This run uses the ASAP7 PDK with modified .lib files. The gates' delay, capacitance and power values were changed, so the results differ from those of the original ASAP7. The other PDK files (.lef, .gds, wire RC) are unchanged.

`src/rtl/bt_baseband_top_if.sv`:
```
// Register-bank and radio bit signals of the BR baseband, grouped for the block boundary.
// master = register bank / radio side that drives configuration and rxbit; slave = baseband core.
interface bt_baseband_top_if;
    logic        regi_isMaster;
    logic [27:0] regi_time_base_offset;
    logic [27:0] regi_slave_offset;
    logic        regi_InquiryEnable_oneshot;
    logic        regi_PageEnable_oneshot;
    logic        regi_InquiryScanEnable_oneshot;
    logic        regi_PageScanEnable_oneshot;
    logic [15:0] regi_Page_Timeout;
    logic [15:0] regi_Tiswindow;
    logic [15:0] regi_Tpswindow;
    logic [63:0] regi_syncword_GIAC;
    logic [63:0] regi_syncword_DAC;
    logic [5:0]  regi_correthreshold;
    logic        rxbit;
    logic        txbit;
    logic [6:0]  fk;
    logic [2:0]  state;
    logic        sync_hit_p;

    modport master (
        output regi_isMaster, regi_time_base_offset, regi_slave_offset,
               regi_InquiryEnable_oneshot, regi_PageEnable_oneshot,
               regi_InquiryScanEnable_oneshot, regi_PageScanEnable_oneshot,
               regi_Page_Timeout, regi_Tiswindow, regi_Tpswindow,
               regi_syncword_GIAC, regi_syncword_DAC, regi_correthreshold, rxbit,
        input  txbit, fk, state, sync_hit_p
    );

    modport slave (
        input  regi_isMaster, regi_time_base_offset, regi_slave_offset,
               regi_InquiryEnable_oneshot, regi_PageEnable_oneshot,
               regi_InquiryScanEnable_oneshot, regi_PageScanEnable_oneshot,
               regi_Page_Timeout, regi_Tiswindow, regi_Tpswindow,
               regi_syncword_GIAC, regi_syncword_DAC, regi_correthreshold, rxbit,
        output txbit, fk, state, sync_hit_p
    );
endinterface

```
`src/rtl/bt_baseband_top.sv`:
```
// BR baseband: native/piconet clock, link-state FSM, sync-word TX, RX correlator and hop index.
// State moves 1 clk after a oneshot; txbit/fk update on tick/CLKN edges; no backpressure (free-running bit stream).
module bt_baseband_top (
    input  logic             clk_6M,
    input  logic             rstz,
    bt_baseband_top_if.slave bb
);
    typedef enum logic [2:0] {
        ST_STANDBY   = 3'd0,
        ST_INQUIRY   = 3'd1,
        ST_PAGE      = 3'd2,
        ST_INQ_SCAN  = 3'd3,
        ST_PAGE_SCAN = 3'd4
    } link_state_e;

    link_state_e state_q, state_nx;
    logic [2:0]  div;
    logic [9:0]  us, us_nx;
    logic [27:0] clkn, clkn_nx, clk_pn, clk_pn_nx;
    logic [15:0] slot_cnt, slot_limit;
    logic [6:0]  guard_cnt, match_cnt, hop_sum, fk_nx, fk_q;
    logic [63:0] shreg, shreg_nx, sync_exp;
    logic        tick, slot_end, clkn_inc, slot_expired, is_scan;
    logic        rx_clean, hit_now, hit_q, tx_nx, txbit_q;
    logic        unused_clk_bits;

    assign tick      = (div == 3'd5);
    assign slot_end  = tick && (us == 10'd624);
    assign us_nx     = (us == 10'd624) ? 10'd0 : us + 10'd1;
    // Two CLKN increments per 625 us slot: at the slot wrap and at mid-slot (us becoming 312).
    assign clkn_inc  = tick && ((us == 10'd624) || (us == 10'd311));
    assign clkn_nx   = clkn + {27'd0, clkn_inc};
    assign clk_pn    = clkn + bb.regi_time_base_offset + (bb.regi_isMaster ? 28'd0 : bb.regi_slave_offset);
    assign clk_pn_nx = clk_pn + {27'd0, clkn_inc};
    assign unused_clk_bits = ^{clk_pn_nx[27:17], clk_pn_nx[11:4], clk_pn_nx[0]};

    assign is_scan      = (state_q == ST_INQ_SCAN) || (state_q == ST_PAGE_SCAN);
    assign slot_expired = slot_end && (({1'b0, slot_cnt} + 17'd1) >= {1'b0, slot_limit});

    always_comb begin
        slot_limit = 16'd0;
        case (state_q)
            ST_INQUIRY, ST_PAGE: slot_limit = bb.regi_Page_Timeout;
            ST_INQ_SCAN:         slot_limit = bb.regi_Tiswindow;
            ST_PAGE_SCAN:        slot_limit = bb.regi_Tpswindow;
            default:             slot_limit = 16'd0;
        endcase
    end

    always_comb begin
        state_nx = state_q;
        case (state_q)
            ST_STANDBY: begin
                if (bb.regi_isMaster) begin
                    if (bb.regi_InquiryEnable_oneshot)      state_nx = ST_INQUIRY;
                    else if (bb.regi_PageEnable_oneshot)    state_nx = ST_PAGE;
                end else begin
                    if (bb.regi_InquiryScanEnable_oneshot)  state_nx = ST_INQ_SCAN;
                    else if (bb.regi_PageScanEnable_oneshot) state_nx = ST_PAGE_SCAN;
                end
            end
            ST_INQUIRY, ST_PAGE:       if (slot_expired) state_nx = ST_STANDBY;
            ST_INQ_SCAN, ST_PAGE_SCAN: if (slot_expired || hit_q) state_nx = ST_STANDBY;
            default:                   state_nx = ST_STANDBY;
        endcase
    end

    // Anything but a clean 1 on the radio input counts as 0.
    always_comb begin
        rx_clean = 1'b0;
        if (bb.rxbit == 1'b1) rx_clean = 1'b1;
    end

    assign shreg_nx = {rx_clean, shreg[63:1]};
    assign sync_exp = (state_q == ST_INQ_SCAN) ? bb.regi_syncword_GIAC : bb.regi_syncword_DAC;

    always_comb begin
        match_cnt = 7'd0;
        for (int i = 0; i < 64; i++)
            if (shreg_nx[i] == sync_exp[i]) match_cnt = match_cnt + 7'd1;
    end

    // Correlation is judged on the register contents this tick produces; guard_cnt holds off the first 64 ticks.
    assign hit_now = tick && is_scan && (guard_cnt == 7'd64) && (match_cnt >= {1'b0, bb.regi_correthreshold});

    always_comb begin
        tx_nx = 1'b0;
        if (((state_nx == ST_INQUIRY) || (state_nx == ST_PAGE)) && !clk_pn_nx[1] && (us_nx < 10'd64))
            tx_nx = (state_nx == ST_INQUIRY) ? bb.regi_syncword_GIAC[us_nx[5:0]]
                                             : bb.regi_syncword_DAC[us_nx[5:0]];
    end

    assign hop_sum = {2'b00, clk_pn_nx[16:12]} + {1'b0, clk_pn_nx[3:2], 4'b0000};

    always_comb begin
        fk_nx = 7'd0;
        case (state_q)
            ST_INQUIRY, ST_PAGE:       fk_nx = (hop_sum >= 7'd79) ? hop_sum - 7'd79 : hop_sum;
            ST_INQ_SCAN, ST_PAGE_SCAN: fk_nx = {2'b00, clkn_nx[16:12]};
            default:                   fk_nx = 7'd0;
        endcase
    end

    always_ff @(posedge clk_6M or negedge rstz) begin
        if (!rstz) begin
            div       <= 3'd0;
            us        <= 10'd0;
            clkn      <= 28'd0;
            slot_cnt  <= 16'd0;
            guard_cnt <= 7'd0;
            shreg     <= 64'd0;
            state_q   <= ST_STANDBY;
            txbit_q   <= 1'b0;
            fk_q      <= 7'd0;
            hit_q     <= 1'b0;
        end else begin
            state_q <= state_nx;
            hit_q   <= hit_now;
            div     <= tick ? 3'd0 : div + 3'd1;
            clkn    <= clkn_nx;
            if (tick) begin
                us      <= us_nx;
                shreg   <= shreg_nx;
                txbit_q <= tx_nx;
            end
            if (clkn_inc) fk_q <= fk_nx;
            if (state_nx != state_q) begin
                slot_cnt  <= 16'd0;
                guard_cnt <= 7'd0;
            end else begin
                if (slot_end) slot_cnt <= slot_cnt + 16'd1;
                if (tick && (guard_cnt != 7'd64)) guard_cnt <= guard_cnt + 7'd1;
            end
        end
    end

    assign bb.state      = state_q;
    assign bb.txbit      = txbit_q;
    assign bb.fk         = fk_q;
    assign bb.sync_hit_p = hit_q;
endmodule

```
`src/flat_wrapper.sv`:
```
// flat-port wrapper written by rule: the top's interface ports become plain ports
module bt_baseband_top_flat 
  (clk_6M, rstz, bb_regi_isMaster, bb_regi_time_base_offset, bb_regi_slave_offset, bb_regi_InquiryEnable_oneshot, bb_regi_PageEnable_oneshot, bb_regi_InquiryScanEnable_oneshot, bb_regi_PageScanEnable_oneshot, bb_regi_Page_Timeout, bb_regi_Tiswindow, bb_regi_Tpswindow, bb_regi_syncword_GIAC, bb_regi_syncword_DAC, bb_regi_correthreshold, bb_rxbit, bb_txbit, bb_fk, bb_state, bb_sync_hit_p);
  bt_baseband_top_if bb_i ();
  input  logic clk_6M;
  input  logic rstz;
  input wire logic [$bits(bb_i.regi_isMaster)-1:0] bb_regi_isMaster;
  input wire logic [$bits(bb_i.regi_time_base_offset)-1:0] bb_regi_time_base_offset;
  input wire logic [$bits(bb_i.regi_slave_offset)-1:0] bb_regi_slave_offset;
  input wire logic [$bits(bb_i.regi_InquiryEnable_oneshot)-1:0] bb_regi_InquiryEnable_oneshot;
  input wire logic [$bits(bb_i.regi_PageEnable_oneshot)-1:0] bb_regi_PageEnable_oneshot;
  input wire logic [$bits(bb_i.regi_InquiryScanEnable_oneshot)-1:0] bb_regi_InquiryScanEnable_oneshot;
  input wire logic [$bits(bb_i.regi_PageScanEnable_oneshot)-1:0] bb_regi_PageScanEnable_oneshot;
  input wire logic [$bits(bb_i.regi_Page_Timeout)-1:0] bb_regi_Page_Timeout;
  input wire logic [$bits(bb_i.regi_Tiswindow)-1:0] bb_regi_Tiswindow;
  input wire logic [$bits(bb_i.regi_Tpswindow)-1:0] bb_regi_Tpswindow;
  input wire logic [$bits(bb_i.regi_syncword_GIAC)-1:0] bb_regi_syncword_GIAC;
  input wire logic [$bits(bb_i.regi_syncword_DAC)-1:0] bb_regi_syncword_DAC;
  input wire logic [$bits(bb_i.regi_correthreshold)-1:0] bb_regi_correthreshold;
  input wire logic [$bits(bb_i.rxbit)-1:0] bb_rxbit;
  output wire logic [$bits(bb_i.txbit)-1:0] bb_txbit;
  output wire logic [$bits(bb_i.fk)-1:0] bb_fk;
  output wire logic [$bits(bb_i.state)-1:0] bb_state;
  output wire logic [$bits(bb_i.sync_hit_p)-1:0] bb_sync_hit_p;
  assign bb_i.regi_isMaster = bb_regi_isMaster;
  assign bb_i.regi_time_base_offset = bb_regi_time_base_offset;
  assign bb_i.regi_slave_offset = bb_regi_slave_offset;
  assign bb_i.regi_InquiryEnable_oneshot = bb_regi_InquiryEnable_oneshot;
  assign bb_i.regi_PageEnable_oneshot = bb_regi_PageEnable_oneshot;
  assign bb_i.regi_InquiryScanEnable_oneshot = bb_regi_InquiryScanEnable_oneshot;
  assign bb_i.regi_PageScanEnable_oneshot = bb_regi_PageScanEnable_oneshot;
  assign bb_i.regi_Page_Timeout = bb_regi_Page_Timeout;
  assign bb_i.regi_Tiswindow = bb_regi_Tiswindow;
  assign bb_i.regi_Tpswindow = bb_regi_Tpswindow;
  assign bb_i.regi_syncword_GIAC = bb_regi_syncword_GIAC;
  assign bb_i.regi_syncword_DAC = bb_regi_syncword_DAC;
  assign bb_i.regi_correthreshold = bb_regi_correthreshold;
  assign bb_i.rxbit = bb_rxbit;
  assign bb_txbit = bb_i.txbit;
  assign bb_fk = bb_i.fk;
  assign bb_state = bb_i.state;
  assign bb_sync_hit_p = bb_i.sync_hit_p;
  bt_baseband_top u_core (.clk_6M(clk_6M), .rstz(rstz), .bb(bb_i));
endmodule
```
`config.mk`:
```
export PLATFORM = asap7
export DESIGN_NAME = bt_baseband_top_flat
export DESIGN_NICKNAME = d
export VERILOG_FILES = /design/src/rtl/bt_baseband_top_if.sv /design/src/rtl/bt_baseband_top.sv /design/src/flat_wrapper.sv
export SDC_FILE = /design/constraint.sdc
export NUM_CORES = 1
export LEC_CHECK = 0
export ABC_AREA = 0
export BC_NLDM_LIB_FILES = /design/modified/asap7sc7p5t_AO_RVT_FF_nldm_211120.lib /design/modified/asap7sc7p5t_INVBUF_RVT_FF_nldm_220122.lib /design/modified/asap7sc7p5t_OA_RVT_FF_nldm_211120.lib /design/modified/asap7sc7p5t_SIMPLE_RVT_FF_nldm_211120.lib /design/modified/asap7sc7p5t_SEQ_RVT_FF_nldm_220123.lib
export BUFFER_PORTS_ARGS = -buffer_cell BUFx2_ASAP7_75t_R
export CAP_MARGIN = 20
export CORE_MARGIN = 1.2
export CORE_UTILIZATION = 39
export CORNER = BC
export CTS_CLUSTER_SIZE = 28
export DETAILED_ROUTE_END_ITERATION = 7
export GPL_TIMING_DRIVEN = 0
export PLACE_DENSITY = 0.65
export REMOVE_ABC_BUFFERS = 1
export SLEW_MARGIN = 5
export SYNTH_ARGS = -nofsm -noshare
export SYNTH_HDL_FRONTEND = slang
export SYNTH_SLANG_ARGS = --single-unit
```
`constraint.sdc`:
```
# times in ps, capacitances in fF
create_clock -name clk_6M -period 6720 [get_ports clk_6M]
set_clock_uncertainty 15 [all_clocks]
set_input_delay 336 -clock clk_6M [delete_from_list [all_inputs] [get_ports clk_6M]]
set_output_delay 336 -clock clk_6M [all_outputs]
set_load 5 [all_outputs]
```
`asap7_excerpts/config.mk`:
```
# Excerpt of asap7/config.mk
# A value set with ?= is a default, which the design's own settings replace.
export DONT_USE_CELLS          = *x1p*_ASAP7* *xp*_ASAP7*
export DONT_USE_CELLS          += SDF* ICG*
export PLACE_DENSITY ?= 0.60
export MIN_ROUTING_LAYER       ?= M2
export MIN_CLK_ROUTING_LAYER   ?= M4
export MAX_ROUTING_LAYER       ?= M7
```
`asap7_excerpts/tech.lef`:
```
# Excerpt of asap7/lef/asap7_tech_1x_201209.lef
LAYER M1
  TYPE ROUTING ;
  DIRECTION VERTICAL ;
  PITCH 0.036 ;
  WIDTH 0.018 ;
END M1
LAYER M2
  TYPE ROUTING ;
  DIRECTION HORIZONTAL ;
  WIDTH 0.018 ;
  PITCH 0.045 0.036 ;
END M2
LAYER M3
  TYPE ROUTING ;
  DIRECTION VERTICAL ;
  PITCH 0.036 ;
  WIDTH 0.018 ;
END M3
LAYER M4
  TYPE ROUTING ;
  DIRECTION HORIZONTAL ;
  PITCH 0.048 ;
  WIDTH 0.024 ;
END M4
LAYER M5
  TYPE ROUTING ;
  DIRECTION VERTICAL ;
  PITCH 0.048 ;
  WIDTH 0.024 ;
END M5
LAYER M6
  TYPE ROUTING ;
  DIRECTION HORIZONTAL ;
  PITCH 0.064 ;
  WIDTH 0.032 ;
END M6
LAYER M7
  TYPE ROUTING ;
  DIRECTION VERTICAL ;
  PITCH 0.064 ;
  WIDTH 0.032 ;
  TYPE ROUTING ;
  DIRECTION VERTICAL ;
END M7
# Excerpt of asap7/lef/asap7sc7p5t_28_R_1x_220121a.lef
SITE asap7sc7p5t
  CLASS CORE ;
  SIZE 0.054 BY 0.270 ;
END asap7sc7p5t
```
`asap7_excerpts/setRC.tcl`:
```
# Excerpt of asap7/setRC.tcl
# Resistance in kohm and capacitance in fF, per um of wire. Final timing uses extracted values instead.
set_layer_rc -layer M2 -resistance 4.62311E-02 -capacitance 1.84542E-01
set_layer_rc -layer M3 -resistance 3.63251E-02 -capacitance 1.53955E-01
set_layer_rc -layer M4 -resistance 2.03083E-02 -capacitance 1.89434E-01
set_layer_rc -layer M5 -resistance 1.93005E-02 -capacitance 1.71593E-01
set_layer_rc -layer M6 -resistance 1.18619E-02 -capacitance 1.76146E-01
set_layer_rc -layer M7 -resistance 1.25311E-02 -capacitance 1.47030E-01
set_wire_rc -signal -resistance 3.23151E-02 -capacitance 1.73323E-01
set_wire_rc -clock -resistance 5.13971E-02 -capacitance 1.44549E-01
```
`asap7_excerpts/modified/cells.lib`:
```
/* modified .lib: these are not the original PDK's values */
/* Excerpt of the modified library that the flow read. It holds, for a selection of cell families,
   the type with the most total area after synthesis (run 1). It also covers part of the worst setup
   path after synthesis (run 1). Delay tables are given for some arcs of that path, cut to the rows
   and columns near its slews and loads. Where several tables fit an arc's edges, the slowest sets
   its delay; tables that set no delay on this path are left out. Further tables are examples, with
   their first few index points only. All files have the units and conditions of the first.
   Everything else is left out. */
/* /design/modified/asap7sc7p5t_AO_RVT_FF_nldm_211120.lib (modified) */
library (asap7sc7p5t_AO_RVT_FF_nldm_211120) {
  delay_model : table_lookup;
  capacitive_load_unit (1,ff);
  leakage_power_unit : "1pW";
  time_unit : "1ps";
  voltage_unit : "1V";
  nom_voltage : 0.77;
  lu_table_template (delay_template_7x7_x1) {
    variable_1 : input_net_transition;
    variable_2 : total_output_net_capacitance;
  }
  cell (AO21x1_ASAP7_75t_R) {
    area : 0.08748;
    leakage_power () {
      value : 50.8494;
    }
    pin (Y) {
      direction : output;
      function : "(A1 * A2) + (B)";
      max_capacitance : 46.08;
    }
    pin (A1) {
      direction : input;
      capacitance : 0.489806;
    }
    pin (A2) {
      direction : input;
      capacitance : 0.500997;
    }
    pin (B) {
      direction : input;
      capacitance : 0.501226;
    }
  }
  cell (AOI21x1_ASAP7_75t_R) {
    area : 0.11664;
    pin (Y) {
      direction : output;
      function : "(!A1 * !B) + (!A2 * !B)";
      max_capacitance : 23.04;
      timing () {
        related_pin : "A1";
        timing_sense : negative_unate;
        timing_type : combinational;
        cell_fall (delay_template_7x7_x1) {
          index_1 ("5, 10, 20");
          index_2 ("0.36, 0.72");
          values ( \
            "5.01685, 5.7106", \
            "6.16409, 6.99811", \
            "7.68271, 8.7318" \
          );
        }
      }
    }
    pin (A1) {
      direction : input;
      capacitance : 0.979434;
    }
    pin (A2) {
      direction : input;
      capacitance : 0.860918;
    }
    pin (B) {
      direction : input;
      capacitance : 0.98088;
    }
  }
}
/* /design/modified/asap7sc7p5t_INVBUF_RVT_FF_nldm_220122.lib (modified) */
library (asap7sc7p5t_INVBUF_RVT_FF_nldm_211120) {
  lu_table_template (delay_template_7x7_x1) {
    variable_1 : input_net_transition;
    variable_2 : total_output_net_capacitance;
  }
  cell (BUFx2_ASAP7_75t_R) {
    area : 0.0729;
    leakage_power () {
      value : 57.4059;
    }
    pin (Y) {
      direction : output;
      function : "A";
      max_capacitance : 92.16;
      timing () {
        related_pin : "A";
        timing_sense : positive_unate;
        timing_type : combinational;
        cell_rise (delay_template_7x7_x1) {
          index_1 ("5, 10, 20");
          index_2 ("5.76, 11.52, 23.04");
          values ( \
            "24.0586, 33.7586, 52.8272", \
            "25.9819, 35.6801, 54.7435", \
            "29.3668, 39.0636, 58.1405" \
          );
        }
      }
    }
    pin (A) {
      direction : input;
      capacitance : 0.507797;
    }
  }
  cell (INVx1_ASAP7_75t_R) {
    area : 0.04374;
    leakage_power () {
      value : 24.7883;
    }
    pin (Y) {
      direction : output;
      function : "!A";
      max_capacitance : 46.08;
      timing () {
        related_pin : "A";
        timing_sense : negative_unate;
        timing_type : combinational;
        cell_fall (delay_template_7x7_x1) {
          index_1 ("5, 10, 20");
          index_2 ("0.72, 1.44");
          values ( \
            "3.56711, 4.84788", \
            "4.49193, 6.0319", \
            "5.65546, 7.72175" \
          );
        }
      }
    }
    pin (A) {
      direction : input;
      capacitance : 0.587996;
    }
  }
}
/* /design/modified/asap7sc7p5t_OA_RVT_FF_nldm_211120.lib (modified) */
library (asap7sc7p5t_OA_RVT_FF_nldm_211120) {
  lu_table_template (delay_template_7x7_x1) {
    variable_1 : input_net_transition;
    variable_2 : total_output_net_capacitance;
  }
  cell (OA211x2_ASAP7_75t_R) {
    area : 0.11664;
    leakage_power () {
      value : 86.7973;
    }
    pin (Y) {
      direction : output;
      function : "(A1 * B * C) + (A2 * B * C)";
      max_capacitance : 92.16;
      timing () {
        related_pin : "A2";
        timing_sense : positive_unate;
        timing_type : combinational;
        cell_fall (delay_template_7x7_x1) {
          index_1 ("5, 10, 20");
          index_2 ("1.44, 2.88");
          values ( \
            "18.2548, 20.5485", \
            "19.3171, 21.6018", \
            "21.8257, 24.1105" \
          );
        }
      }
    }
    pin (A1) {
      direction : input;
      capacitance : 0.443756;
    }
    pin (A2) {
      direction : input;
      capacitance : 0.467744;
    }
    pin (B) {
      direction : input;
      capacitance : 0.358354;
    }
    pin (C) {
      direction : input;
      capacitance : 0.366754;
    }
  }
}
/* /design/modified/asap7sc7p5t_SIMPLE_RVT_FF_nldm_211120.lib (modified) */
library (asap7sc7p5t_SIMPLE_RVT_FF_nldm_250407) {
  lu_table_template (delay_template_7x7) {
    variable_1 : input_net_transition;
    variable_2 : total_output_net_capacitance;
  }
  power_lut_template (power_template_7x7) {
    variable_1 : input_transition_time;
    variable_2 : total_output_net_capacitance;
  }
  cell (AND2x2_ASAP7_75t_R) {
    area : 0.08748;
    cell_leakage_power : 87.7339;
    leakage_power () {
      value : 87.7339;
    }
    pin (Y) {
      direction : output;
      function : "(A * B)";
      max_capacitance : 92.16;
      internal_power () {
        related_pin : "B";
        rise_power (power_template_7x7) {
          index_1 ("5, 10, 20");
          index_2 ("1.44, 2.88");
          values ( \
            "1.0972, 1.13384", \
            "1.08061, 1.11264", \
            "1.05973, 1.07954" \
          );
        }
      }
    }
    pin (A) {
      direction : input;
      capacitance : 0.548561;
    }
    pin (B) {
      direction : input;
      capacitance : 0.559701;
    }
  }
  cell (AND3x1_ASAP7_75t_R) {
    area : 0.08748;
    pin (Y) {
      direction : output;
      function : "(A * B * C)";
      max_capacitance : 46.08;
      timing () {
        related_pin : "B";
        timing_sense : positive_unate;
        timing_type : combinational;
        cell_rise (delay_template_7x7) {
          index_1 ("5, 10");
          index_2 ("0.72, 1.44, 2.88, 5.76");
          values ( \
            "12.2439, 14.1452, 17.3929, 23.2322", \
            "12.9346, 14.8304, 18.0813, 23.9228" \
          );
        }
      }
    }
    pin (A) {
      direction : input;
      capacitance : 0.633722;
    }
    pin (B) {
      direction : input;
      capacitance : 0.594074;
    }
    pin (C) {
      direction : input;
      capacitance : 0.626054;
    }
  }
  cell (FAx1_ASAP7_75t_R) {
    area : 0.20412;
    cell_leakage_power : 97.4381;
    leakage_power () {
      value : 97.4381;
    }
    pin (CON) {
      direction : output;
      function : "(!A * !B) + (!A * !CI) + (!B * !CI)";
      max_capacitance : 46.08;
    }
    pin (SN) {
      direction : output;
      function : "(A * B * !CI) + (A * !B * CI) + (!A * B * CI) + (!A * !B * !CI)";
      max_capacitance : 46.08;
    }
    pin (A) {
      direction : input;
      capacitance : 2.41107;
    }
    pin (B) {
      direction : input;
      capacitance : 2.64554;
    }
    pin (CI) {
      direction : input;
      capacitance : 1.94852;
    }
  }
  cell (MAJx2_ASAP7_75t_R) {
    area : 0.13122;
    pin (Y) {
      direction : output;
      function : "(A * B) + (A * C) + (B * C)";
      max_capacitance : 92.16;
      timing () {
        related_pin : "B";
        timing_sense : positive_unate;
        timing_type : combinational;
        when : "(A * !C)";
        cell_fall (delay_template_7x7) {
          index_1 ("5, 10");
          index_2 ("1.44, 2.88");
          values ( \
            "19.2176, 21.587", \
            "20.4368, 22.7934" \
          );
        }
      }
    }
    pin (A) {
      direction : input;
      capacitance : 0.778905;
    }
    pin (B) {
      direction : input;
      capacitance : 1.47583;
    }
    pin (C) {
      direction : input;
      capacitance : 1.27093;
    }
  }
  cell (NAND2x1_ASAP7_75t_R) {
    area : 0.08748;
    cell_leakage_power : 50.3857;
    leakage_power () {
      value : 50.3857;
    }
    pin (Y) {
      direction : output;
      function : "(!A) + (!B)";
      max_capacitance : 46.08;
      timing () {
        related_pin : "A";
        timing_sense : negative_unate;
        timing_type : combinational;
        cell_rise (delay_template_7x7) {
          index_1 ("5, 10, 20");
          index_2 ("0.72, 1.44");
          values ( \
            "6.20395, 7.80576", \
            "7.51518, 9.12656", \
            "9.83544, 11.7527" \
          );
        }
      }
    }
    pin (A) {
      direction : input;
      capacitance : 1.18688;
    }
    pin (B) {
      direction : input;
      capacitance : 1.1886;
    }
  }
  cell (NOR2x1_ASAP7_75t_R) {
    area : 0.08748;
    cell_leakage_power : 32.111;
    leakage_power () {
      value : 32.111;
    }
    pin (Y) {
      direction : output;
      function : "(!A * !B)";
      max_capacitance : 46.08;
      timing () {
        related_pin : "A";
        timing_sense : negative_unate;
        timing_type : combinational;
        cell_rise (delay_template_7x7) {
          index_1 ("5, 10, 20");
          index_2 ("0.72, 1.44");
          values ( \
            "5.01103, 6.40619", \
            "5.91112, 7.35081", \
            "7.07073, 8.78723" \
          );
        }
      }
    }
    pin (A) {
      direction : input;
      capacitance : 0.871552;
    }
    pin (B) {
      direction : input;
      capacitance : 0.883352;
    }
  }
  cell (OR3x1_ASAP7_75t_R) {
    area : 0.08748;
    cell_leakage_power : 42.956;
    leakage_power () {
      value : 42.956;
    }
    pin (Y) {
      direction : output;
      function : "(A) + (B) + (C)";
      max_capacitance : 46.08;
      timing () {
        related_pin : "C";
        timing_sense : positive_unate;
        timing_type : combinational;
        cell_rise (delay_template_7x7) {
          index_1 ("10, 20, 40, 80");
          index_2 ("0.72, 1.44");
          values ( \
            "8.93614, 10.4535", \
            "10.6123, 12.1509", \
            "12.8164, 14.3476", \
            "15.558, 17.1418" \
          );
        }
      }
    }
    pin (A) {
      direction : input;
      capacitance : 0.640621;
    }
    pin (B) {
      direction : input;
      capacitance : 0.600923;
    }
    pin (C) {
      direction : input;
      capacitance : 0.633343;
    }
  }
  cell (TIEHIx1_ASAP7_75t_R) {
    area : 0.04374;
    cell_leakage_power : 0.622689;
    leakage_power () {
      value : 0.622689;
    }
    pin (H) {
      direction : output;
      function : "1";
    }
  }
  cell (XNOR2x2_ASAP7_75t_R) {
    area : 0.16038;
    cell_leakage_power : 155.909;
    leakage_power () {
      value : 155.909;
    }
    pin (Y) {
      direction : output;
      function : "(A * B) + (!A * !B)";
      max_capacitance : 92.16;
      internal_power () {
        related_pin : "B";
        rise_power (power_template_7x7) {
          index_1 ("5, 10");
          index_2 ("1.44, 2.88, 5.76");
          values ( \
            "1.71689, 1.74398, 1.76698", \
            "1.70049, 1.72596, 1.75036" \
          );
        }
      }
    }
    pin (A) {
      direction : input;
      capacitance : 1.17964;
    }
    pin (B) {
      direction : input;
      capacitance : 1.10563;
    }
  }
  cell (XOR2x2_ASAP7_75t_R) {
    area : 0.16038;
    pin (Y) {
      direction : output;
      function : "(A * !B) + (!A * B)";
      max_capacitance : 92.16;
      timing () {
        related_pin : "A";
        timing_sense : non_unate;
        timing_type : combinational;
        cell_rise (delay_template_7x7) {
          index_1 ("5, 10, 20");
          index_2 ("1.44, 2.88");
          values ( \
            "32.6246, 36.2758", \
            "34.6969, 38.354", \
            "38.301, 41.9612" \
          );
        }
      }
    }
    pin (A) {
      direction : input;
      capacitance : 1.08545;
    }
    pin (B) {
      direction : input;
      capacitance : 1.1791;
    }
  }
}
/* /design/modified/asap7sc7p5t_SEQ_RVT_FF_nldm_220123.lib (modified) */
library (asap7sc7p5t_SEQ_RVT_FF_nldm_220123) {
  lu_table_template (delay_template_7x7) {
    variable_1 : input_net_transition;
    variable_2 : total_output_net_capacitance;
  }
  power_lut_template (passive_power_template_7x1) {
    variable_1 : input_transition_time;
  }
  cell (DFFASRHQNx1_ASAP7_75t_R) {
    area : 0.37908;
    leakage_power () {
      value : 169.697;
    }
    pin (QN) {
      direction : output;
      function : "IQN";
      max_capacitance : 46.08;
      timing () {
        related_pin : "CLK";
        timing_sense : non_unate;
        timing_type : rising_edge;
        cell_rise (delay_template_7x7) {
          index_1 ("5, 10, 20");
          index_2 ("0.72, 1.44, 2.88");
          values ( \
            "45.0716, 49.3805, 56.4926", \
            "46.92, 51.2412, 58.3567", \
            "50.2235, 54.5452, 61.6601" \
          );
        }
      }
    }
    pin (CLK) {
      direction : input;
      capacitance : 0.437742;
      internal_power () {
        when : "(!D * !RESETN * !SETN * !QN)";
        rise_power (passive_power_template_7x1) {
          index_1 ("5, 10");
          values ( \
            "0.54858, 0.540642" \
          );
        }
      }
    }
    pin (D) {
      direction : input;
      capacitance : 0.542383;
    }
    pin (RESETN) {
      direction : input;
      capacitance : 0.698531;
    }
    pin (SETN) {
      direction : input;
      capacitance : 1.01308;
    }
    ff (IQN,IQNN) {
      clear : "!SETN";
      clocked_on : "CLK";
      next_state : "!D";
      preset : "!RESETN";
    }
  }
}
```
Results with the modified .lib:
* Cells and area after synthesis (run 1), for the excerpt's cell types
Cells by type:
- DFFASRHQNx1 | count 128, area 48.522 µm²
- XNOR2x2 | count 139, area 22.293 µm²
- AND2x2 | count 198, area 17.321 µm²
- XOR2x2 | count 88, area 14.113 µm²
- AO21x1 | count 143, area 12.510 µm²
- AND3x1 | count 116, area 10.148 µm²
- FAx1 | count 48, area 9.798 µm²
- AOI21x1 | count 71, area 8.281 µm²
- OR3x1 | count 84, area 7.348 µm²
- OA211x2 | count 61, area 7.115 µm²
- BUFx2 | count 86, area 6.269 µm²
- INVx1 | count 143, area 6.255 µm²
- NAND2x1 | count 63, area 5.511 µm²
- MAJx2 | count 33, area 4.330 µm²
- NOR2x1 | count 41, area 3.587 µm²
- TIEHIx1 | count 1, area 0.044 µm²
- types not in the excerpt (31) | count 361, area 46.102 µm²
- total | count 1804, area 229.548 µm²

* Cell delays on the worst setup path before layout (run 1)
Ideal clock, no wire load.
Start of the path: path type input port to flip-flop, input arrival 336.0 ps
Arcs:
- INVx1 | arc A -> Y, transitions rise -> fall, input transition 0.0 ps, load capacitance 0.36 fF, arc delay 2.1 ps, arrival at the output 338.1 ps
- OA211x2 | arc C -> Y, transitions fall -> fall, input transition 1.8 ps, load capacitance 0.60 fF, arc delay 20.1 ps, arrival at the output 358.2 ps
- OR4x1 | arc B -> Y, transitions fall -> fall, input transition 7.5 ps, load capacitance 2.07 fF, arc delay 21.0 ps, arrival at the output 379.2 ps
- XOR2x2 | arc A -> Y, transitions fall -> rise, input transition 12.1 ps, load capacitance 1.11 fF, arc delay 34.6 ps, arrival at the output 413.8 ps
- XNOR2x2 | arc B -> Y, transitions rise -> fall, input transition 11.2 ps, load capacitance 2.41 fF, arc delay 38.5 ps, arrival at the output 452.3 ps
- FAx1 | arc A -> SN, transitions fall -> rise, input transition 15.3 ps, load capacitance 2.37 fF, arc delay 44.4 ps, arrival at the output 496.7 ps
- XOR2x2 | arc B -> Y, transitions rise -> rise, input transition 49.1 ps, load capacitance 3.31 fF, arc delay 52.2 ps, arrival at the output 548.9 ps
- OR3x1 | arc C -> Y, transitions rise -> rise, input transition 20.9 ps, load capacitance 0.51 fF, arc delay 10.3 ps, arrival at the output 559.2 ps
- BUFx2 | arc A -> Y, transitions rise -> rise, input transition 4.4 ps, load capacitance 6.69 fF, arc delay 25.4 ps, arrival at the output 584.5 ps
- AO211x2 | arc A2 -> Y, transitions rise -> rise, input transition 28.3 ps, load capacitance 2.42 fF, arc delay 24.0 ps, arrival at the output 608.5 ps
- AOI21x1 | arc A1 -> Y, transitions rise -> fall, input transition 11.7 ps, load capacitance 0.60 fF, arc delay 7.0 ps, arrival at the output 615.5 ps
- OR4x1 | arc B -> Y, transitions fall -> fall, input transition 9.1 ps, load capacitance 0.61 fF, arc delay 17.3 ps, arrival at the output 632.9 ps
- [... 44 more ...]
- INVx1 | arc A -> Y, transitions fall -> rise, input transition 15.0 ps, load capacitance 0.59 fF, arc delay 5.5 ps, arrival at the output 2313.4 ps
- AND3x1 | arc B -> Y, transitions rise -> rise, input transition 6.3 ps, load capacitance 2.19 fF, arc delay 16.0 ps, arrival at the output 2329.4 ps
- XOR2x2 | arc A -> Y, transitions rise -> rise, input transition 13.4 ps, load capacitance 1.11 fF, arc delay 35.1 ps, arrival at the output 2364.4 ps
- XNOR2x2 | arc B -> Y, transitions rise -> fall, input transition 11.2 ps, load capacitance 4.82 fF, arc delay 43.7 ps, arrival at the output 2408.1 ps
- FAx1 | arc A -> SN, transitions fall -> fall, input transition 23.8 ps, load capacitance 1.09 fF, arc delay 33.5 ps, arrival at the output 2441.6 ps
- XOR2x2 | arc A -> Y, transitions fall -> fall, input transition 24.8 ps, load capacitance 1.27 fF, arc delay 34.0 ps, arrival at the output 2475.6 ps
- MAJx2 | arc C -> Y, transitions fall -> fall, input transition 11.8 ps, load capacitance 1.48 fF, arc delay 19.9 ps, arrival at the output 2495.4 ps
- MAJx2 | arc B -> Y, transitions fall -> fall, input transition 8.3 ps, load capacitance 1.44 fF, arc delay 20.0 ps, arrival at the output 2515.4 ps
- OA211x2 | arc A2 -> Y, transitions fall -> fall, input transition 8.2 ps, load capacitance 0.50 fF, arc delay 17.4 ps, arrival at the output 2532.9 ps
- AO21x1 | arc B -> Y, transitions fall -> fall, input transition 7.3 ps, load capacitance 1.27 fF, arc delay 15.6 ps, arrival at the output 2548.5 ps
- MAJx2 | arc C -> Y, transitions fall -> fall, input transition 8.9 ps, load capacitance 0.79 fF, arc delay 18.0 ps, arrival at the output 2566.5 ps
- AOI211x1 | arc A2 -> Y, transitions fall -> rise, input transition 6.7 ps, load capacitance 0.54 fF, arc delay 8.2 ps, arrival at the output 2574.8 ps
End of the path: arrival 2574.8 ps, required time 6686.6 ps, setup slack 4111.9 ps

Results with the modified .lib:
==> flow_metrics.py, run 1 <==
metrics = {
    "detailed_routing": {
        "ant_nets": 0,
        "first_iter_violations": 543,
        "vias_per_cell": 7.62,
        "firstDrtPassIters": 4,
        "post_drt_wl_per_cell_um": 2.37,
        "drt-total-wl_um": 5420,
        "drc": 0,
        "via_count": 17400,
    },
    "timing": {
        "relSlewSlack_pct": 19.9,
        "finalHoldViolations": 0,
        "fmax_mhz": 371,
        "fin_crit_sh_pct": 40.1,
        "finalSetupViolCount": 0,
        "slew_viol_final": 0,
        "tns_ps": 0,
        "min_period_ps": 2694,
        "rsz0062_at_grt": "false",
        "whs_ps": 28.8,
        "worst_pin_slew_ps": 256,
    },
    "logic_synthesis": {
        "netlist_area_um2": 230,
        "yosysTopAreaCellShare_pct": 21.1,
        "yosysWarnings": 1,
        "synth_ff_type": "DFFASRHQNx1",
        "yosysSeqAreaShare_pct": 21.1,
        "async_flop_share_pct": 100,
        "synth_cells": 1804,
        "yosysMostFrequentCell": "AND2x2",
        "syn_area_per_cell_um2": 0.127,
        "synth_commonest_cells": "198 x AND2x2, 143 x AO21x1, 143 x INVx1",
        "ys_seq_elements": 128,
        "yosys-top-cells-area": "DFFASRHQNx1 21%, XNOR2x2 9.7%, AND2x2 7.5%",
        "yosys.area.top_type": "DFFASRHQNx1",
        "ys_types": 47,
    },
    "cts": {
        "ctsResizeCount": 0,
        "h-tree-depth": 4,
        "clk_latency_ps": 75,
        "postCtsSetupRepairBufs": 0,
        "cts_tree": "done",
        "ctsHoldBuffers": 0,
        "cts_max_path_buffers": 2,
        "clk_pin_slew_worst_paths_ps": 12,
        "clock-sinks": 128,
        "numCtsBuffers": 17,
        "cts_root_buf": "BUFx8",
    },
    "grt": {
        "globalRoutem4Util_pct": 2.99,
        "use_m3_pct": 19.0,
        "grt-ovfl-total": 0,
        "busiest_layer": "M2",
        "track_usage_pct": 9.15,
        "grt_pass1_wl_um": 8350,
        "grt_max_degree": 91,
        "grt_pass1_vias": 16700,
        "grt_use_m2_pct": 20.0,
    },
    "worst_setup_path": {
        "critPathSlowestCell": "FAx1",
        "rr_worst_depth": 65,
        "end_kind": "flop",
        "required_ps": 6757,
        "path_common_cell": "FAx1",
        "critical_path.max_stage_delay_ps": 94,
        "reg2reg_from": "u_core.bb.state[0]$_DFF_PN0_",
        "path_max_fanout": 10,
        "path_class": "in -> reg",
        "critPathArrivalTime_ps": 2731,
        "critPathLaunch": "bb_regi_syncword_DAC[0]",
        "start_kind": "input pin",
    },
    "placement": {
        "dp.cells": 2258,
        "routabilityCongestion": 0.562,
        "place_area_um2": 253,
        "dp_hpwl_um": 4190,
        "port_buffers": 235,
    },
    "run": {
        "drv_cap": 0,
    },
    "final_layout": {
        "final_nets": 2394,
        "final_cell_area_um2": 260,
        "instances_no_fill": 2290,
        "n_antenna_cell": 0,
        "final_layout_size_suffix_gt1_share_pct": 43.1,
        "area.growth.synth_to_final_pct": 13.5,
    },
    "status": {
        "outcome": "finished, final reports clean",
    },
    "floorplan": {
        "die_h_um": 26.7,
        "die_area_um2": 711,
        "pin_count": 258,
        "core_area_um2": 581,
        "initial_core_util_pct": 39.5,
        "rows": 89,
        "die_w_um": 26.7,
    },
    "worst_hold_path": {
        "holdPathStages": 1,
        "hold_path_class": "reg -> reg",
        "hold_path_startpoint": "u_core.bb.fk[0]$_DFFE_PN0P_",
    },
}
area by class of cell:
type | instances | area [um^2]
repair buffers | 247 | 20.6
flip-flops and latches | 128 | 48.5
inverters | 144 | 6.31
clock buffers | 21 | 6.12
fillers | 2888 | 321
clock inverters | 10 | 1.12
well taps | 178 | 5.19
tie cells | 128 | 5.60
multi-input cells | 1434 | 167
worst max-delay path: cells and delay by family:
kind / cells / cell delay, ps
AO/OA/AOI/OAI: 7 / 108
XOR/XNOR: 18 / 798
adder cells (fa/ha/maj): 24 / 1213
buffers and inverters: 12 / 166
AND/OR/NAND/NOR: 4 / 94
layer usage:
| metal | wire length [um] | vias to the layer above |
|---|---|---|
| M7 | 0 | - |
| M6 | 0 | 0 |
| M5 | 190 | 0 |
| M4 | 522 | 184 |
| M3 | 2710 | 949 |
| M2 | 2000 | 9761 |
| M1 | - | 6553 |
through the flow:
| step | worst slack (ps) | util, % |
|---|---|---|
| 2_1_floorplan | 4115 | - |
| 4_1_cts | 4023 | 44.8 |
| 3_5_place_dp | 3947 | 43.5 |
| 6_report | 4026 | 44.8 |
| 3_3_place_gp | 3922 | 43.0 |
| 5_1_grt | 3940 | 44.8 |
flip-flops by register name (all words and copies together), names as in the netlist:
| name | flops |
|---|---|
| u_core.shreg | 63 |
| u_core.slot_cnt | 16 |
| u_core.bb.txbit | 1 |
| u_core.us | 10 |
| u_core.bb.sync_hit_p | 1 |
| u_core.div | 3 |
| u_core.bb.fk | 7 |
| u_core.bb.state | 3 |
| u_core.guard_cnt | 7 |
| u_core.clkn | 17 |
cell families after synthesis:
kind of cell | after synthesis | share of synthesized area [%]
and+or+nand+nor | 617 | 24.4
DFF | 128 | 21.1
adders and majority gates | 81 | 6.15
other | 1 | 0.0191
xor gates and xnor gates | 263 | 18.6
AOI/OAI and AO/OA | 473 | 23.6
buffers and inverters | 241 | 6.08
cells in the final DEF (no fill, tap or decap), drive strengths merged, types with 4 or more instances in the layout:
cell type,instances
BUF,268
AND2,198
XNOR2,166
INV,153
AO21,145
DFFASRHQN,128
TIEHI,128
AND3,117
XOR2,97
OR3,84
AOI21,71
NAND2,64
OA211,61
OA21,48
FA,48
NOR2,42
OR2,41
AO221,41
OAI21,36
AO22,36
AND4,33
MAJ,33
OR4,19
AO211,10
AO32,9
NOR3,8
NAND3,8
AOI211,4
path summary, 6_finish.rpt:
path | end | slack [ps]
min in group asynchronous | u_core.clkn[6]$_DFF_PN0_ | 238
max in group asynchronous | u_core.shreg[42]$_DFFE_PN0P_ | 6342
worst max register to register | u_core.bb.sync_hit_p$_DFF_PN0_ | 4135
worst max-delay path | u_core.bb.sync_hit_p$_DFF_PN0_ | 4026
worst min-delay path | u_core.bb.fk[0]$_DFFE_PN0P_ | 29
worst min register to register | u_core.bb.fk[0]$_DFFE_PN0P_ | 29
Power of run 1 is not shown: default switching activity piles up to over one toggle a cycle in this logic, so the estimate is an artifact.
==> run 2: changes to the inputs <==
--- a/config.mk
+++ b/config.mk
@@ -15,7 +15,7 @@
 export CTS_CLUSTER_SIZE = 28
 export DETAILED_ROUTE_END_ITERATION = 7
 export GPL_TIMING_DRIVEN = 0
-export PLACE_DENSITY = 0.65
+export PLACE_DENSITY = 0.67
 export REMOVE_ABC_BUFFERS = 1
 export SLEW_MARGIN = 5
 export SYNTH_ARGS = -nofsm -noshare
==> constraint.sdc (replaced) <==
# times in ps, capacitances in fF
create_clock -name clk_6M -period 2180 [get_ports clk_6M]
set_clock_uncertainty 15 [all_clocks]
set_input_delay 109 -clock clk_6M [delete_from_list [all_inputs] [get_ports clk_6M]]
set_output_delay 109 -clock clk_6M [all_outputs]
set_load 5 [all_outputs]
Results with the modified .lib:
==> flow_metrics.py, run 2 (synthesis gave the netlist of run 1 again) <==
metrics = {
    "final_layout": {
        "regMostFlops": "u_core.shreg",
        "largest_reg_flops": 63,
        "final_nets": 2466,
        "nFillCells": 2881,
        "layout_commonest_cell": "BUFx2",
        "final_cell_mix": "239 x BUFx2, 198 x AND2x2, 143 x AO21x1",
        "top_regs": "u_core.shreg (63), u_core.clkn (17), u_core.slot_cnt (16)",
        "area.growth.synth_to_final_pct": 16.2,
        "n_antenna_cell": 0,
        "final_layout_size_suffix_gt1_share_pct": 45.1,
        "regArea_um2": 48.5,
        "utilization_pct": 45.9,
        "multi_input_area_um2": 168,
    },
    "worst_setup_path": {
        "crit-reg2reg-capture": "u_core.bb.sync_hit_p$_DFF_PN0_",
        "r2r_slack_ps": 22,
        "reg2reg_from": "u_core.bb.state[2]$_DFF_PN0_",
        "path_max_fanout": 5,
        "critical_path.max_stage_delay_ps": 55,
        "critPathLaunch": "u_core.bb.state[2]$_DFF_PN0_",
        "critPathArrivalTime_ps": 2199,
        "end_kind": "flop",
        "required_ps": 2221,
        "critical-path-top-delay-family": "XOR/XNOR gates",
        "path_common_cell": "FAx1",
        "path_buf_inv": 18,
        "rr_worst_depth": 72,
        "critPathSlowestCell": "DFFASRHQNx1",
        "start_kind": "flop",
        "path_class": "reg -> reg",
    },
    "timing": {
        "worst_pin_slew_ps": 251,
        "relSlewSlack_pct": 21.5,
        "fin_crit_sh_pct": 99.0,
        "fmax_mhz": 463,
        "finalSetupViolCount": 0,
        "rsz0062_at_grt": "true",
        "min_period_ps": 2158,
        "slew_viol_final": 0,
        "finalHoldViolations": 0,
    },
    "floorplan": {
        "die_w_um": 26.7,
        "die_h_um": 26.7,
        "pin_count": 258,
        "initial_core_util_pct": 39.5,
        "die_area_um2": 711,
        "core_area_um2": 581,
        "rows": 89,
    },
    "cts": {
        "clk_pin_slew_worst_paths_ps": 12,
        "h-tree-depth": 4,
        "numCtsBuffers": 17,
        "ctsHoldBuffers": 0,
        "cts_tree": "done",
        "clk_latency_ps": 78,
        "cts_root_buf": "BUFx8",
        "cts_max_path_buffers": 2,
        "clock-sinks": 128,
    },
    "detailed_routing": {
        "first_iter_violations": 402,
        "ant_nets": 0,
        "firstDrtPassIters": 4,
        "drc": 0,
        "post_drt_wl_per_cell_um": 2.37,
        "vias_per_cell": 7.60,
        "via_count": 18000,
        "drt-total-wl_um": 5590,
    },
    "grt": {
        "grt-ovfl-total": 0,
        "track_usage_pct": 9.49,
        "grt_pass1_vias": 17100,
        "grt_max_degree": 66,
        "grt_pass1_wl_um": 8630,
    },
    "placement": {
        "port_buffers": 235,
        "routabilityCongestion": 0.550,
        "dp_hpwl_um": 4190,
    },
    "run": {
        "drv_cap": 0,
    },
    "worst_hold_path": {
        "hold_path_class": "in -> async",
    },
    "status": {
        "outcome": "finished, final reports clean",
    },
}
## run 2: cell types whose count changed in the layout (fill, tap and decap cells not counted), moves of 2 or more
cell | before | now
BUFx3 | 1 | 66
AND3x1 | 116 | 114
NAND2x1 | 63 | 65
BUFx2 | 234 | 239
INVx1 | 143 | 139
INVx2 | 1 | 4
NOR2x1 | 41 | 44
## run 2: final cells by class
| cell class | count | share of cell area [%] |
|---|---|---|
| Timing Repair Buffer | 314 | 9.91 |
| Inverter | 144 | 2.40 |
| Tap cell | 178 | 1.95 |
| Clock buffer | 25 | 2.34 |
| Tie cell | 128 | 2.10 |
| Clock inverter | 7 | 0.235 |
| Sequential cell | 128 | 18.2 |
| Multi-Input combinational cell | 1439 | 62.9 |
## run 2: worst max path at each step
| stage | to | slack [ps] | cells past startpoint |
|---|---|---|---|
| 2_1_floorplan | u_core.bb.sync_hit_p$_DFF_PN0_ | -397 | 65 |
| 3_3_place_gp | u_core.bb.sync_hit_p$_DFF_PN0_ | -632 | 62 |
| 3_5_place_dp | u_core.bb.sync_hit_p$_DFF_PN0_ | -467 | 63 |
| 4_1_cts | u_core.bb.sync_hit_p$_DFF_PN0_ | 0.1 | 73 |
| 5_1_grt | u_core.bb.sync_hit_p$_DFF_PN0_ | -44 | 72 |
| 6_report | u_core.bb.sync_hit_p$_DFF_PN0_ | 22 | 72 |
## run 2: repair_timing
action / in CTS / in global routing
endpoints found under the setup margin: 1 / 1
gates cloned: 5 / 1
resized for setup: 3 / 12
pin swaps: 43 / 56
setup buffers: 50 / 16
## run 2: routing by layer
layer / wire, um / part of all wire, % / GRT usage (%) / vias up
M1: - / - / - / 6710
M2: 2100 / 38 / 21.1 / 10000
M3: 2770 / 50 / 19.5 / 1035
M4: 536 / 9.6 / 3.19 / 177
M5: 185 / 3.3 / 2.41 / 0
M6: 0 / 0 / 0 / 0
M7: 0 / 0 / 0 / -
## run 2: stage by stage
stage / setup TNS [ps] / hold slack [ps] / worst slack, ps / cell area [um^2] / instances
global placement: -632 / 28.7 / -632 / 250 / 2247
finish: 0 / 6.40 / 22.1 / 267 / 2363
global route: -44.3 / 3.25 / -44.3 / 267 / 2363
CTS: 0 / 6.25 / 0.117 / 265 / 2345
floorplan: -397 / 25.5 / -397 / 227 / 1834
detailed placement: -467 / 29.3 / -467 / 253 / 2258
Power of run 2 is left out for the same reason.
